### config.mk
export PLATFORM = asap7
export DESIGN_NAME = comp_serial_msb_flat
export DESIGN_NICKNAME = d
export VERILOG_FILES = /design/src/rtl/comp_serial_msb_if.sv /design/src/rtl/comp_serial_msb.sv /design/src/flat_wrapper.sv
export SDC_FILE = /design/constraint.sdc
export NUM_CORES = 1
export LEC_CHECK = 0
export BUFFER_PORTS_ARGS = -buffer_cell BUFx2_ASAP7_75t_R
export CORE_ASPECT_RATIO = 1.1
export CORE_UTILIZATION = 50
export CORNER = BC
export CTS_CLUSTER_DIAMETER = 5
export CTS_CLUSTER_SIZE = 24
export DETAILED_ROUTE_END_ITERATION = 16
export PLACE_DENSITY_LB_ADDON = 0.2
export SYNTH_ARGS = -nofsm -noshare
export SYNTH_HDL_FRONTEND = slang
export SYNTH_SLANG_ARGS = --single-unit
export TNS_END_PERCENT = 30
### constraint.sdc
# times in ps, capacitances in fF
create_clock -name clk -period 600 [get_ports clk]
set_input_delay 30 -clock clk [delete_from_list [all_inputs] [get_ports clk]]
set_output_delay 30 -clock clk [all_outputs]
set_load 2 [all_outputs]
### src/rtl/comp_serial_msb_if.sv
// Operand/result handshake bundle for the MSB-first serial comparator.
// slave = comparator side, master = producer/consumer side.
interface comp_serial_msb_if #(
    parameter int WIDTH = 16
);
    logic             in_valid;
    logic             in_ready;
    logic [WIDTH-1:0] a;
    logic [WIDTH-1:0] b;
    logic             out_valid;
    logic             out_ready;
    logic             lt;
    logic             gt;
    logic             eq;
    logic             busy;

    modport slave (
        input  in_valid, a, b, out_ready,
        output in_ready, out_valid, lt, gt, eq, busy
    );

    modport master (
        output in_valid, a, b, out_ready,
        input  in_ready, out_valid, lt, gt, eq, busy
    );
endinterface

### src/rtl/comp_serial_msb.sv
// Unsigned magnitude compare, one DIGIT slice per clock from the MSB down; result is lt/gt/eq one-hot.
// Latency: NUM_DIGITS cycles; with COMP_SERIAL_EARLY_EXIT_EN, p cycles (p = first differing digit from MSB).
// Backpressure: operands accepted only in IDLE; the result is held in DONE until out_ready.
module comp_serial_msb #(
    parameter int WIDTH = 16,
    parameter int DIGIT = 4
) (
    input  logic               clk,
    input  logic               rst_n,
    comp_serial_msb_if.slave   bus
);
    localparam int NUM_DIGITS = WIDTH / DIGIT;
    localparam int IDXW       = (NUM_DIGITS > 1) ? $clog2(NUM_DIGITS) : 1;

    localparam logic [1:0] IDLE    = 2'd0;
    localparam logic [1:0] COMPARE = 2'd1;
    localparam logic [1:0] DONE    = 2'd2;

    generate
        if ((WIDTH % DIGIT) != 0) begin : g_width_check
            $error("comp_serial_msb: WIDTH must be a multiple of DIGIT");
        end
    endgenerate

    logic [1:0]       state;
    logic [IDXW-1:0]  idx;
    logic [WIDTH-1:0] a_q;
    logic [WIDTH-1:0] b_q;
    logic             lt_q;
    logic             gt_q;
    logic             eq_q;
    logic [DIGIT-1:0] sa;
    logic [DIGIT-1:0] sb;

    assign sa = a_q[int'(idx) * DIGIT +: DIGIT];
    assign sb = b_q[int'(idx) * DIGIT +: DIGIT];

    always_ff @(posedge clk or negedge rst_n) begin
        if (!rst_n) begin
            state <= IDLE;
            idx   <= IDXW'(NUM_DIGITS - 1);
            a_q   <= '0;
            b_q   <= '0;
            lt_q  <= 1'b0;
            gt_q  <= 1'b0;
            eq_q  <= 1'b0;
        end else begin
            case (state)
                IDLE: begin
                    if (bus.in_valid) begin
                        a_q   <= bus.a;
                        b_q   <= bus.b;
                        idx   <= IDXW'(NUM_DIGITS - 1);
                        lt_q  <= 1'b0;
                        gt_q  <= 1'b0;
                        eq_q  <= 1'b0;
                        state <= COMPARE;
                    end
                end
                COMPARE: begin
`ifdef COMP_SERIAL_EARLY_EXIT_EN
                    if (sa > sb) begin
                        gt_q  <= 1'b1;
                        state <= DONE;
                    end else if (sa < sb) begin
                        lt_q  <= 1'b1;
                        state <= DONE;
                    end else if (idx == '0) begin
                        eq_q  <= 1'b1;
                        state <= DONE;
                    end else begin
                        idx <= idx - 1'b1;
                    end
`else
                    // First mismatch is sticky; the walk always covers every digit.
                    if (!lt_q && !gt_q) begin
                        if (sa > sb) begin
                            gt_q <= 1'b1;
                        end else if (sa < sb) begin
                            lt_q <= 1'b1;
                        end
                    end
                    if (idx == '0) begin
                        if (!lt_q && !gt_q && (sa == sb)) begin
                            eq_q <= 1'b1;
                        end
                        state <= DONE;
                    end else begin
                        idx <= idx - 1'b1;
                    end
`endif
                end
                DONE: begin
                    if (bus.out_ready) begin
                        lt_q  <= 1'b0;
                        gt_q  <= 1'b0;
                        eq_q  <= 1'b0;
                        state <= IDLE;
                    end
                end
                default: state <= IDLE;
            endcase
        end
    end

    assign bus.in_ready  = (state == IDLE);
    assign bus.out_valid = (state == DONE);
    assign bus.busy      = (state == COMPARE) || (state == DONE);
    assign bus.lt        = lt_q;
    assign bus.gt        = gt_q;
    assign bus.eq        = eq_q;
endmodule
### src/flat_wrapper.sv
// flat-port wrapper written by rule: the top's interface ports become plain ports
module comp_serial_msb_flat 
#(
    parameter int WIDTH = 16,
    parameter int DIGIT = 4
)
  (clk, rst_n, bus_in_valid, bus_a, bus_b, bus_out_ready, bus_in_ready, bus_out_valid, bus_lt, bus_gt, bus_eq, bus_busy);
  comp_serial_msb_if #(.WIDTH(WIDTH)) bus_i ();
  input  logic clk;
  input  logic rst_n;
  input wire logic [$bits(bus_i.in_valid)-1:0] bus_in_valid;
  input wire logic [$bits(bus_i.a)-1:0] bus_a;
  input wire logic [$bits(bus_i.b)-1:0] bus_b;
  input wire logic [$bits(bus_i.out_ready)-1:0] bus_out_ready;
  output wire logic [$bits(bus_i.in_ready)-1:0] bus_in_ready;
  output wire logic [$bits(bus_i.out_valid)-1:0] bus_out_valid;
  output wire logic [$bits(bus_i.lt)-1:0] bus_lt;
  output wire logic [$bits(bus_i.gt)-1:0] bus_gt;
  output wire logic [$bits(bus_i.eq)-1:0] bus_eq;
  output wire logic [$bits(bus_i.busy)-1:0] bus_busy;
  assign bus_i.in_valid = bus_in_valid;
  assign bus_i.a = bus_a;
  assign bus_i.b = bus_b;
  assign bus_i.out_ready = bus_out_ready;
  assign bus_in_ready = bus_i.in_ready;
  assign bus_out_valid = bus_i.out_valid;
  assign bus_lt = bus_i.lt;
  assign bus_gt = bus_i.gt;
  assign bus_eq = bus_i.eq;
  assign bus_busy = bus_i.busy;
  comp_serial_msb #(.WIDTH(WIDTH), .DIGIT(DIGIT)) u_core (.clk(clk), .rst_n(rst_n), .bus(bus_i));
endmodule
==> qor.txt, run 1 <==
Critical Path Max Stage Delay: 113 ps
# H-tree levels: 2
Worst Skew: 4.37 ps
Post-cts resize count: 0
Crit path max fanout: 33
Mapped cell area: 31.6 µm²
Finished layout cell area: 39.7 µm²
Critical path's slowest cell: DFFASRHQNx1
Vias in the first global route: 2163
Largest area contributor in the netlist: DFFASRHQNx1
Worst min path class: input pin to register
Status: finished, final reports clean
Synth area leaders: DFFASRHQNx1 47%, AO21x1 10%, NOR2x1 9.7%
Final hold vios: 0
Crit path top cell by count: AOI211x1
Delay-heaviest family, CP: compound AO/OA/AOI/OAI gates
Hold buffers post-CTS: 25
Drt via density: 5.87
Overflow after GRT: 0
Detailed Routing Iterations Pass 1: 3
Worst Setup EP: u_core.bus.gt$_DFFE_PN0P_
Crit path time final: 304 ps
Fin. max-slew vios: 0
Peak supply drop: 2.62 mV
Area growth syn-to-layout: 25.3%
Drt wl/cell: 1.44 µm
Post-synth cell types: 28
Achievable frequency: 3.29 GHz
Predominant post-synthesis flop cell: DFFASRHQNx1
Root Buffer: BUFx2
Worst hold slack: 5.38 ps
Detailed Place HPWL: 389 µm
Non-Filler Instances: 382
WL M4: 45 µm
Proportion of layout cells with a drive suffix above 1: 36.6%
Stages on worst setup path: 6
Setup Buffers After CTS: 0
Pin count of the biggest net entering global routing: 66
IO Pins: 42
P_leak: 17.5 nW
Worst path cell trace: INVx1 > AO211x2 > AOI211x1 > AOI211x1 > AO21x1 > AO32x2
First-pass GRT wire length: 917 µm
Routed Wire Length: 550 µm
Number of DRC markers in iteration 0: 44
Clock insertion delay at the later pin of the skew report: 41 ps
Period utilization: 50.6%
ANT cells: 0
NumNets Final: 357
Synth Area per Inst: 0.146 µm²
Slew of the pin with the lowest slew margin: 218 ps
Core Area: 60.8 µm²
CTS clk-pin slew, worst paths: 28 ps
Initial Util: 52.0%
Vias: 2242
WP data arrival: 333 ps
Count leader, synth: DFFASRHQNx1
CTS tree: done
RR Startpoint: u_core.idx[0]$_DFFE_PN1P_
Required time worst endpoint: 629 ps
M2 WL: 207 µm
Wire length on M3: 272 µm
Max clock buf depth: 2
Power, Total: 0.585 mW
Post-synth top cells: 39 x DFFASRHQNx1, 37 x AO21x1, 35 x NOR2x1, 21 x INVx1, 16 x NAND2x1
Synthesized flop and latch total: 39
# rows: 30
Number of placed instances, taps included: 342
Setup CP Type: register to register
DRC Markers: 0
Fillers: 345
FF-to-FF setup slack: 296 ps
Worst R2R End: u_core.bus.gt$_DFFE_PN0P_
Post-route ant nets: 0
Global Route Usage Sum: 7.10%
Sink Count: 39
Max-Cap Viols: 0
Post-synthesis cell count: 217
Startpoint types: register
Slew margin rel.: 31.8%
Worst Path Buf+Inv: 1
Cell Pwr Density: 14700 mW/mm²
Sequential area share after synthesis: 46.7%
Post-DP Area: 36.7 µm²
Setup TNS: 0 ps
Port Buffers: 41
Die height: 10.3 µm
Async set-or-reset flop fraction in the synthesized netlist: 100%
Critical path origin: u_core.idx[0]$_DFFE_PN1P_
Crit. End Element: register
Die W: 9.58 µm
Unrepaired setup endpoints after global routing: false
R2R cell count: 6
Total die area: 99.1 µm²
Placer Congestion: 0.550
Setup violators final: 0
CTS buffer count: 5
Ys Warns: 1
Synth top area share: 46.7%
==> sequential cells by signal (all words and copies together) (netlist names) <==
signal,cells
u_core.a_q,16
u_core.bus.eq,1
u_core.state,2
u_core.idx,2
u_core.bus.lt,1
u_core.b_q,16
u_core.bus.gt,1
==> layer usage <==
layer | GRT usage, % | share of wire, %
M7 | 0 | 0
M2 | 15.1 | 38
M3 | 14.1 | 49
M5 | 2.69 | 4.7
M4 | 2.93 | 8.2
M6 | 0 | 0
==> placed cells by master, fill, tap and decap left out <==
master / synthesis / layout
DFFASRHQNx1: 39 / 39
AO21x1: 37 / 37
BUFx2: 11 / 78
INVx1: 21 / 21
OA22x2: 1 / 1
NAND2x1: 16 / 16
TIEHIx1: 1 / 39
MAJx2: 2 / 2
AO211x2: 5 / 5
OA211x2: 14 / 14
AND3x2: 0 / 1
INVx4: 0 / 1
AND5x1: 1 / 1
OAI22x1: 3 / 3
NOR2x1: 35 / 35
NAND3x1: 1 / 1
AOI21x1: 1 / 1
AND3x1: 2 / 1
AO32x2: 1 / 1
AOI211x1: 4 / 4
AND2x2: 9 / 9
INVx3: 0 / 2
AO22x1: 2 / 2
OR3x1: 1 / 1
OA21x2: 1 / 1
OR4x1: 2 / 2
OR2x2: 3 / 3
AO32x1: 1 / 1
==> layout make-up <==
type / count / area [µm²] / share of cell area, %
sequential: 39 / 14.8 / 37.3
multi-input combinational: 142 / 14.6 / 36.8
timing repair buffer: 73 / 5.32 / 13.4
tap: 60 / 1.75 / 4.41
tie: 39 / 1.71 / 4.30
inverter: 21 / 0.919 / 2.32
clock buffer: 5 / 0.365 / 0.919
clock inverter: 3 / 0.233 / 0.588
==> worst register-to-register path: stages, from the launching register on <==
cell	delay [ps]
DFFASRHQNx1	113
INVx1	60
AO211x2	36
AOI211x1	18
AOI211x1	24
AO21x1	20
AO32x2	21
==> worst min path at each step <==
stage,depth (start not counted),to,startpoint
after floorplan,0,u_core.idx[0]$_DFFE_PN1P_,rst_n
after global placement,1,u_core.bus.eq$_DFFE_PN0P_,u_core.bus.eq$_DFFE_PN0P_
after detailed placement,1,u_core.bus.eq$_DFFE_PN0P_,u_core.bus.eq$_DFFE_PN0P_
after CTS,2,u_core.a_q[1]$_DFFE_PN0P_,bus_a[1]
after global routing,3,u_core.state[1]$_DFFE_PN0P_,bus_out_ready
final,3,u_core.state[1]$_DFFE_PN0P_,bus_out_ready
==> per-stage QoR <==
step                utilization (%)  setup WS (ps)
global placement               60.4            303
global route                   65.2            286
detailed placement             60.4            299
finish                         65.2            296
CTS                            64.4            297
floorplan                         -            393
==> where the power goes <==
part / internal, mW / total, mW / switching, mW
clock network: 0.0144 / 0.0494 / 0.0350
logic: 0.168 / 0.312 / 0.144
registers: 0.164 / 0.224 / 0.0599
total: 0.346 / 0.585 / 0.239
==> kinds of logic after synthesis <==
kind of cell               share of synthesized area [%]
buffers and inverters                               7.10
and+or+nand+nor                                     19.8
DFF                                                 46.7
AOI/OAI and AO/OA                                   25.4
other                                              0.138
adders and majority gates                          0.829
Note: power is estimated with default switching activity, not from simulation.
==> run 2: changes to the inputs <==
clock period = 260 ps   (was 600 ps; I/O delays follow)
==> qor.txt, run 2 (same netlist as run 1, synthesis figures left out) <==
Vias: 2449
Most common cell after layout, fill and taps aside: BUFx2
Die W: 9.58 µm
Comb pwr share: 56.6%
Clock network power share: 8.8%
# rows: 30
Setup CP Type: register to register
Cell Pwr Density: 32100 mW/mm²
Proportion of layout cells with a drive suffix above 1: 44.0%
Routed Wire Length: 614 µm
Startpoint types: register
Finished layout cell area: 43.0 µm²
Die height: 10.3 µm
Drt wl/cell: 1.45 µm
Critical path origin: u_core.idx[0]$_DFFE_PN1P_
ANT cells: 0
Sw power: 0.569 mW
Vias in the first global route: 2475
Root Buffer: BUFx2
Max clock buf depth: 2
DRC Markers: 0
Core Area: 60.8 µm²
Sw Share: 41.2%
Number of placed instances, taps included: 348
Placer Congestion: 0.536
CTS clk-pin slew, worst paths: 31 ps
Total die area: 99.1 µm²
RR Startpoint: u_core.idx[0]$_DFFE_PN1P_
Overflow after GRT: 0
Final hold vios: 0
Pin count of the biggest net entering global routing: 40
Period utilization: 90.5%
Post-cts resize count: 0
Detailed Place HPWL: 419 µm
Setup TNS: 0 ps
Final Core Density: 70.8%
Initial Util: 52.0%
IO Pins: 42
Critical path's slowest cell: DFFASRHQNx1
Detailed Routing Iterations Pass 1: 4
Power, Total: 1.38 mW
Post-route ant nets: 0
Drt via density: 5.78
Required time worst endpoint: 288 ps
Critical Path Max Stage Delay: 48 ps
Achievable frequency: 4.25 GHz
Sink Count: 39
Worst path cell trace: BUFx3 > INVx1 > AO211x2 > AOI211x1 > AOI211x1 > AO21x1 > AO32x2
First-pass GRT wire length: 1040 µm
# H-tree levels: 2
Worst Skew: 4.68 ps
Hold buffers post-CTS: 68
Setup violators final: 0
Max-Cap Viols: 0
Global Route Usage Sum: 8.09%
Slew of the pin with the lowest slew margin: 132 ps
Fin. max-slew vios: 0
Most frequent cells in the layout: 114 x BUFx2, 39 x DFFASRHQNx1, 39 x TIEHIx1
Clock insertion delay at the later pin of the skew report: 41 ps
Number of DRC markers in iteration 0: 69
Setup Buffers After CTS: 0
NumNets Final: 399
P_leak: 19.8 nW
Unrepaired setup endpoints after global routing: false
Post-DP Area: 37.4 µm²
Peak supply drop: 6.69 mV
Slew margin rel.: 58.7%
Fillers: 334
Crit. End Element: register
CTS tree: done
Port Buffers: 41
WP data arrival: 263 ps
Internal power: 0.814 mW
Crit path max fanout: 22
CTS buffer count: 5
Area growth syn-to-layout: 36.0%
Non-Filler Instances: 424
Top flop regs: u_core.a_q: 16 flops, u_core.b_q: 16 flops
Worst min path class: input pin to asynchronous set/reset pin
Seq pwr share: 34.6%
Status: finished, final reports clean
Crit path time final: 235 ps
Crit path top cell by count: AOI211x1
run 2: cell count changes in the layout (fill, tap and decap cells not counted), sizes merged:
cell / before / now
BUF: 78 / 120
run 2: worst paths after layout:
kind	endpoint	slack, ps	cells after the start
min in group clk	u_core.b_q[1]$_DFFE_PN0P_	4	4
setup / recovery	u_core.bus.gt$_DFFE_PN0P_	25	7
setup reg to reg	u_core.bus.gt$_DFFE_PN0P_	25	7
hold / removal	u_core.state[1]$_DFFE_PN0P_	3	2
hold reg to reg	u_core.bus.eq$_DFFE_PN0P_	40	1
max in group asynchronous	u_core.idx[0]$_DFFE_PN1P_	199	2
run 2: per-stage QoR:
stage / hold WS (ps) / setup slack (ps)
CTS: 4.12 / 26.3
global route: 2.79 / 19.0
detailed placement: 27.8 / 31.2
global placement: 27.7 / 36.0
finish: 2.68 / 24.7
floorplan: -12.8 / 53.4
run 2: metal layers:
layer	wire length (µm)	up-vias	part of all wire, %	track usage [%]
M3	321	115	52	17.4
M4	52	28	8.5	2.93
M2	212	1323	35	16.0
M1	-	983	-	-
M7	0	-	0	0
M6	0	0	0	0
M5	28	0	4.6	3.02
run 2: cell type report:
class | count | area (µm²) | area share [%]
clock buffer | 5 | 0.365 | 0.847
sequential | 39 | 14.8 | 34.4
timing repair buffer | 115 | 8.65 | 20.1
inverter | 21 | 0.919 | 2.13
tap | 60 | 1.75 | 4.07
clock inverter | 3 | 0.277 | 0.644
multi-input combinational | 142 | 14.6 | 33.9
tie | 39 | 1.71 | 3.96
run 2: worst max-delay path, delay by kind of cell (launching register included):
family	cells	cell delay (ps)
AOI/OAI and AO/OA	5	113
DFF	1	48
buffers and inverters	2	57
run 2: power groups by stage:
stage | Sequential [mW] | Combinational [mW] | Clock (mW)
after global placement | 0.485 | 0.751 | 0
after global routing | 0.486 | 0.817 | 0.128
after floorplan | 0.465 | 0.707 | 0
final | 0.478 | 0.783 | 0.122
after detailed placement | 0.486 | 0.758 | 0
after CTS | 0.479 | 0.781 | 0.122
==> run 3: changes to the inputs <==
ABC_AREA = 1   (was default)
PLACE_DENSITY_LB_ADDON = 0.3   (was 0.2)
==> qor.txt, run 3 <==
Status: finished, final reports clean
Final hold vios: 0
Vias in the first global route: 2558
Comb pwr share: 61.8%
Global Route Usage Sum: 7.82%
Routed Wire Length: 586 µm
Power, Total: 1.68 mW
Total die area: 105 µm²
Max-Cap Viols: 0
Wire length on M3: 298 µm
Proportion of layout cells with a drive suffix above 1: 44.9%
Post-synthesis compound-gate area fraction: 20.9%
Period utilization: 88.1%
Achievable frequency: 4.36 GHz
Largest area contributor in the netlist: DFFASRHQNx1
Fin. max-slew vios: 0
Predominant post-synthesis flop cell: DFFASRHQNx1
Drt wl/cell: 1.32 µm
Slew margin rel.: 61.3%
Fraction of the mapped netlist area in adder cells: 0%
CTS tree: done
Detailed Place HPWL: 417 µm
First-pass GRT wire length: 1080 µm
Mapped cell area: 33.8 µm²
CTS clk-pin slew, worst paths: 29 ps
Area share of and/or/nand/nor cells after synthesis: 27.3%
Clock insertion delay at the later pin of the skew report: 40 ps
Critical path's slowest cell: DFFASRHQNx1
Setup Buffers After CTS: 0
Number of DRC markers in iteration 0: 28
Synth top area share: 43.7%
Max clock buf depth: 2
NumNets Final: 416
Setup CP Type: register to register
Port Buffers: 41
Post-synth cell types: 25
Startpoint types: register
Worst hold slack: 4.52 ps
Pin count of the biggest net entering global routing: 40
# H-tree levels: 2
Core Area: 65.1 µm²
Worst min path class: input pin to asynchronous set/reset pin
CTS buffer count: 5
Vias: 2408
Count leader, synth: NOR2x1
Crit. End Element: register
Cell Pwr Density: 37100 mW/mm²
Async set-or-reset flop fraction in the synthesized netlist: 100%
Worst Path Buf+Inv: 2
Initial Util: 52.0%
Post-synth top cells: 43 x NOR2x1, 42 x NAND2x1, 39 x DFFASRHQNx1, 32 x OA21x2, 18 x OAI21x1
Required time worst endpoint: 287 ps
Overflow after GRT: 0
Die W: 9.84 µm
Die height: 10.6 µm
# rows: 31
IO Pins: 42
Sequential area share after synthesis: 43.7%
Seq pwr share: 30.1%
P_leak: 22.6 nW
Crit path time final: 229 ps
Setup TNS: 0 ps
Worst path cell trace: BUFx3 > OAI21x1 > NOR2x1 > NOR2x1 > XNOR2x2 > NAND2x1 > OAI21x1 > INVx2 > NAND2x1 > AOI21x1
Critical Path Max Stage Delay: 70 ps
WP data arrival: 256 ps
Delay-heaviest family, CP: flip-flops
Placer Congestion: 0.529
Most frequent cells in the layout: 112 x BUFx2, 43 x NOR2x1, 41 x NAND2x1
DRC Markers: 0
Root Buffer: BUFx2
Sw Share: 45.2%
Clock network power share: 8.2%
Post-synthesis cell count: 234
Ys Warns: 1
Final Core Density: 69.5%
Peak supply drop: 7.65 mV
Internal power: 0.920 mW
Post-route ant nets: 0
Synth area leaders: DFFASRHQNx1 44%, NOR2x1 11%, NAND2x1 11%
ANT cells: 0
Synthesized flop and latch total: 39
Synth Area per Inst: 0.145 µm²
Drt via density: 5.44
Largest family of logic cells by synthesized area: simple AND/OR/NAND/NOR gates
Unrepaired setup endpoints after global routing: false
WL M4: 36 µm
M2 WL: 220 µm
Top flop regs: u_core.a_q: 16 flops, u_core.b_q: 16 flops
Detailed Routing Iterations Pass 1: 3
Area share of xor/xnor cells in the synthesized design: 1.90%
Post-cts resize count: 0
Slew of the pin with the lowest slew margin: 124 ps
Setup violators final: 0
Area growth syn-to-layout: 33.7%
Crit path max fanout: 7
Sink Count: 39
Worst Skew: 3.55 ps
Most common cell after layout, fill and taps aside: BUFx2
Sw power: 0.760 mW
run 3: cell types whose count changed after synthesis, moves of 4 or more:
cell / delta
NOR2x2: +6
NAND2x1: +26
AO211x2: -5
AOI211x1: -4
BUFx2: -4
NOR2x1: +8
AO21x1: -33
AOI21x1: +6
OAI21x1: +18
INVx1: -10
OA211x2: -13
AND2x2: -7
OA21x2: +31
run 3: cells by family (layout without fill, tap and decap cells):
logic type      Yosys count  after routing
compound gates           65             65
xor+xnor                  4              4
buf+inv                  25            134
flops                    39             39
other cells               1             39
simple gates            100            100
run 3: power by group through the flow:
stage | Combinational (mW) | Sequential [mW] | Clock (mW)
2_1_floorplan | 0.956 | 0.494 | 0
5_1_grt | 1.09 | 0.513 | 0.145
3_5_place_dp | 1.02 | 0.514 | 0
3_3_place_gp | 1.01 | 0.512 | 0
4_1_cts | 1.04 | 0.506 | 0.139
6_report | 1.04 | 0.505 | 0.138
run 3: routing by layer:
metal | part of all wire [%] | up-vias | track usage (%)
M5 | 5.3 | 0 | 2.99
M4 | 6.1 | 28 | 2.16
M2 | 38 | 1294 | 16.3
M1 | - | 1002 | -
M6 | 0 | 0 | 0
M7 | 0 | - | 0
M3 | 51 | 84 | 16.6
run 3: what timing repair did:
action	CTS	global route
setup endpoints to repair	0	0
hold buffers	66	0
hold endpoints to repair	70	0
run 3: worst reg2reg max path, stage by stage (launching register included):
cell         delay (ps)
DFFASRHQNx1          70
BUFx3                31
OAI21x1              12
NOR2x1               10
NOR2x1               18
XNOR2x2              30
NAND2x1              10
OAI21x1              12
INVx2                 8
NAND2x1               7
AOI21x1               9
run 3: area by class of cell:
class	count	area, µm²
flip-flops and latches	39	14.8
inverters	14	0.787
well taps	62	1.81
tie cells	39	1.71
clock buffers	6	0.598
fillers	362	19.8
clock inverters	2	0.175
multi-input cells	169	17.0
repair buffers	112	8.35
run 3: stage by stage:
step,instance area (µm²),setup slack (ps),instances
4_1_cts,45.2,30.5,443
2_1_floorplan,35.5,61.9,272
3_3_place_gp,39.7,38.4,369
3_5_place_dp,39.7,35.9,369
6_report,45.2,30.8,443
5_1_grt,45.2,22.3,443
run 3: worst paths after layout:
check	start	to	slack, ps	cells after the start
max reg2reg	u_core.idx[0]$_DFFE_PN1P_	u_core.bus.lt$_DFFE_PN0P_	31	10
max in group asynchronous	rst_n	u_core.idx[1]$_DFFE_PN1P_	205	2
min in group clk	bus_in_valid	u_core.state[0]$_DFFE_PN0P_	7	3
max	u_core.idx[0]$_DFFE_PN1P_	u_core.bus.lt$_DFFE_PN0P_	31	10
min	rst_n	u_core.a_q[13]$_DFFE_PN0P_	5	2
min reg2reg	u_core.bus.eq$_DFFE_PN0P_	u_core.bus.eq$_DFFE_PN0P_	40	1
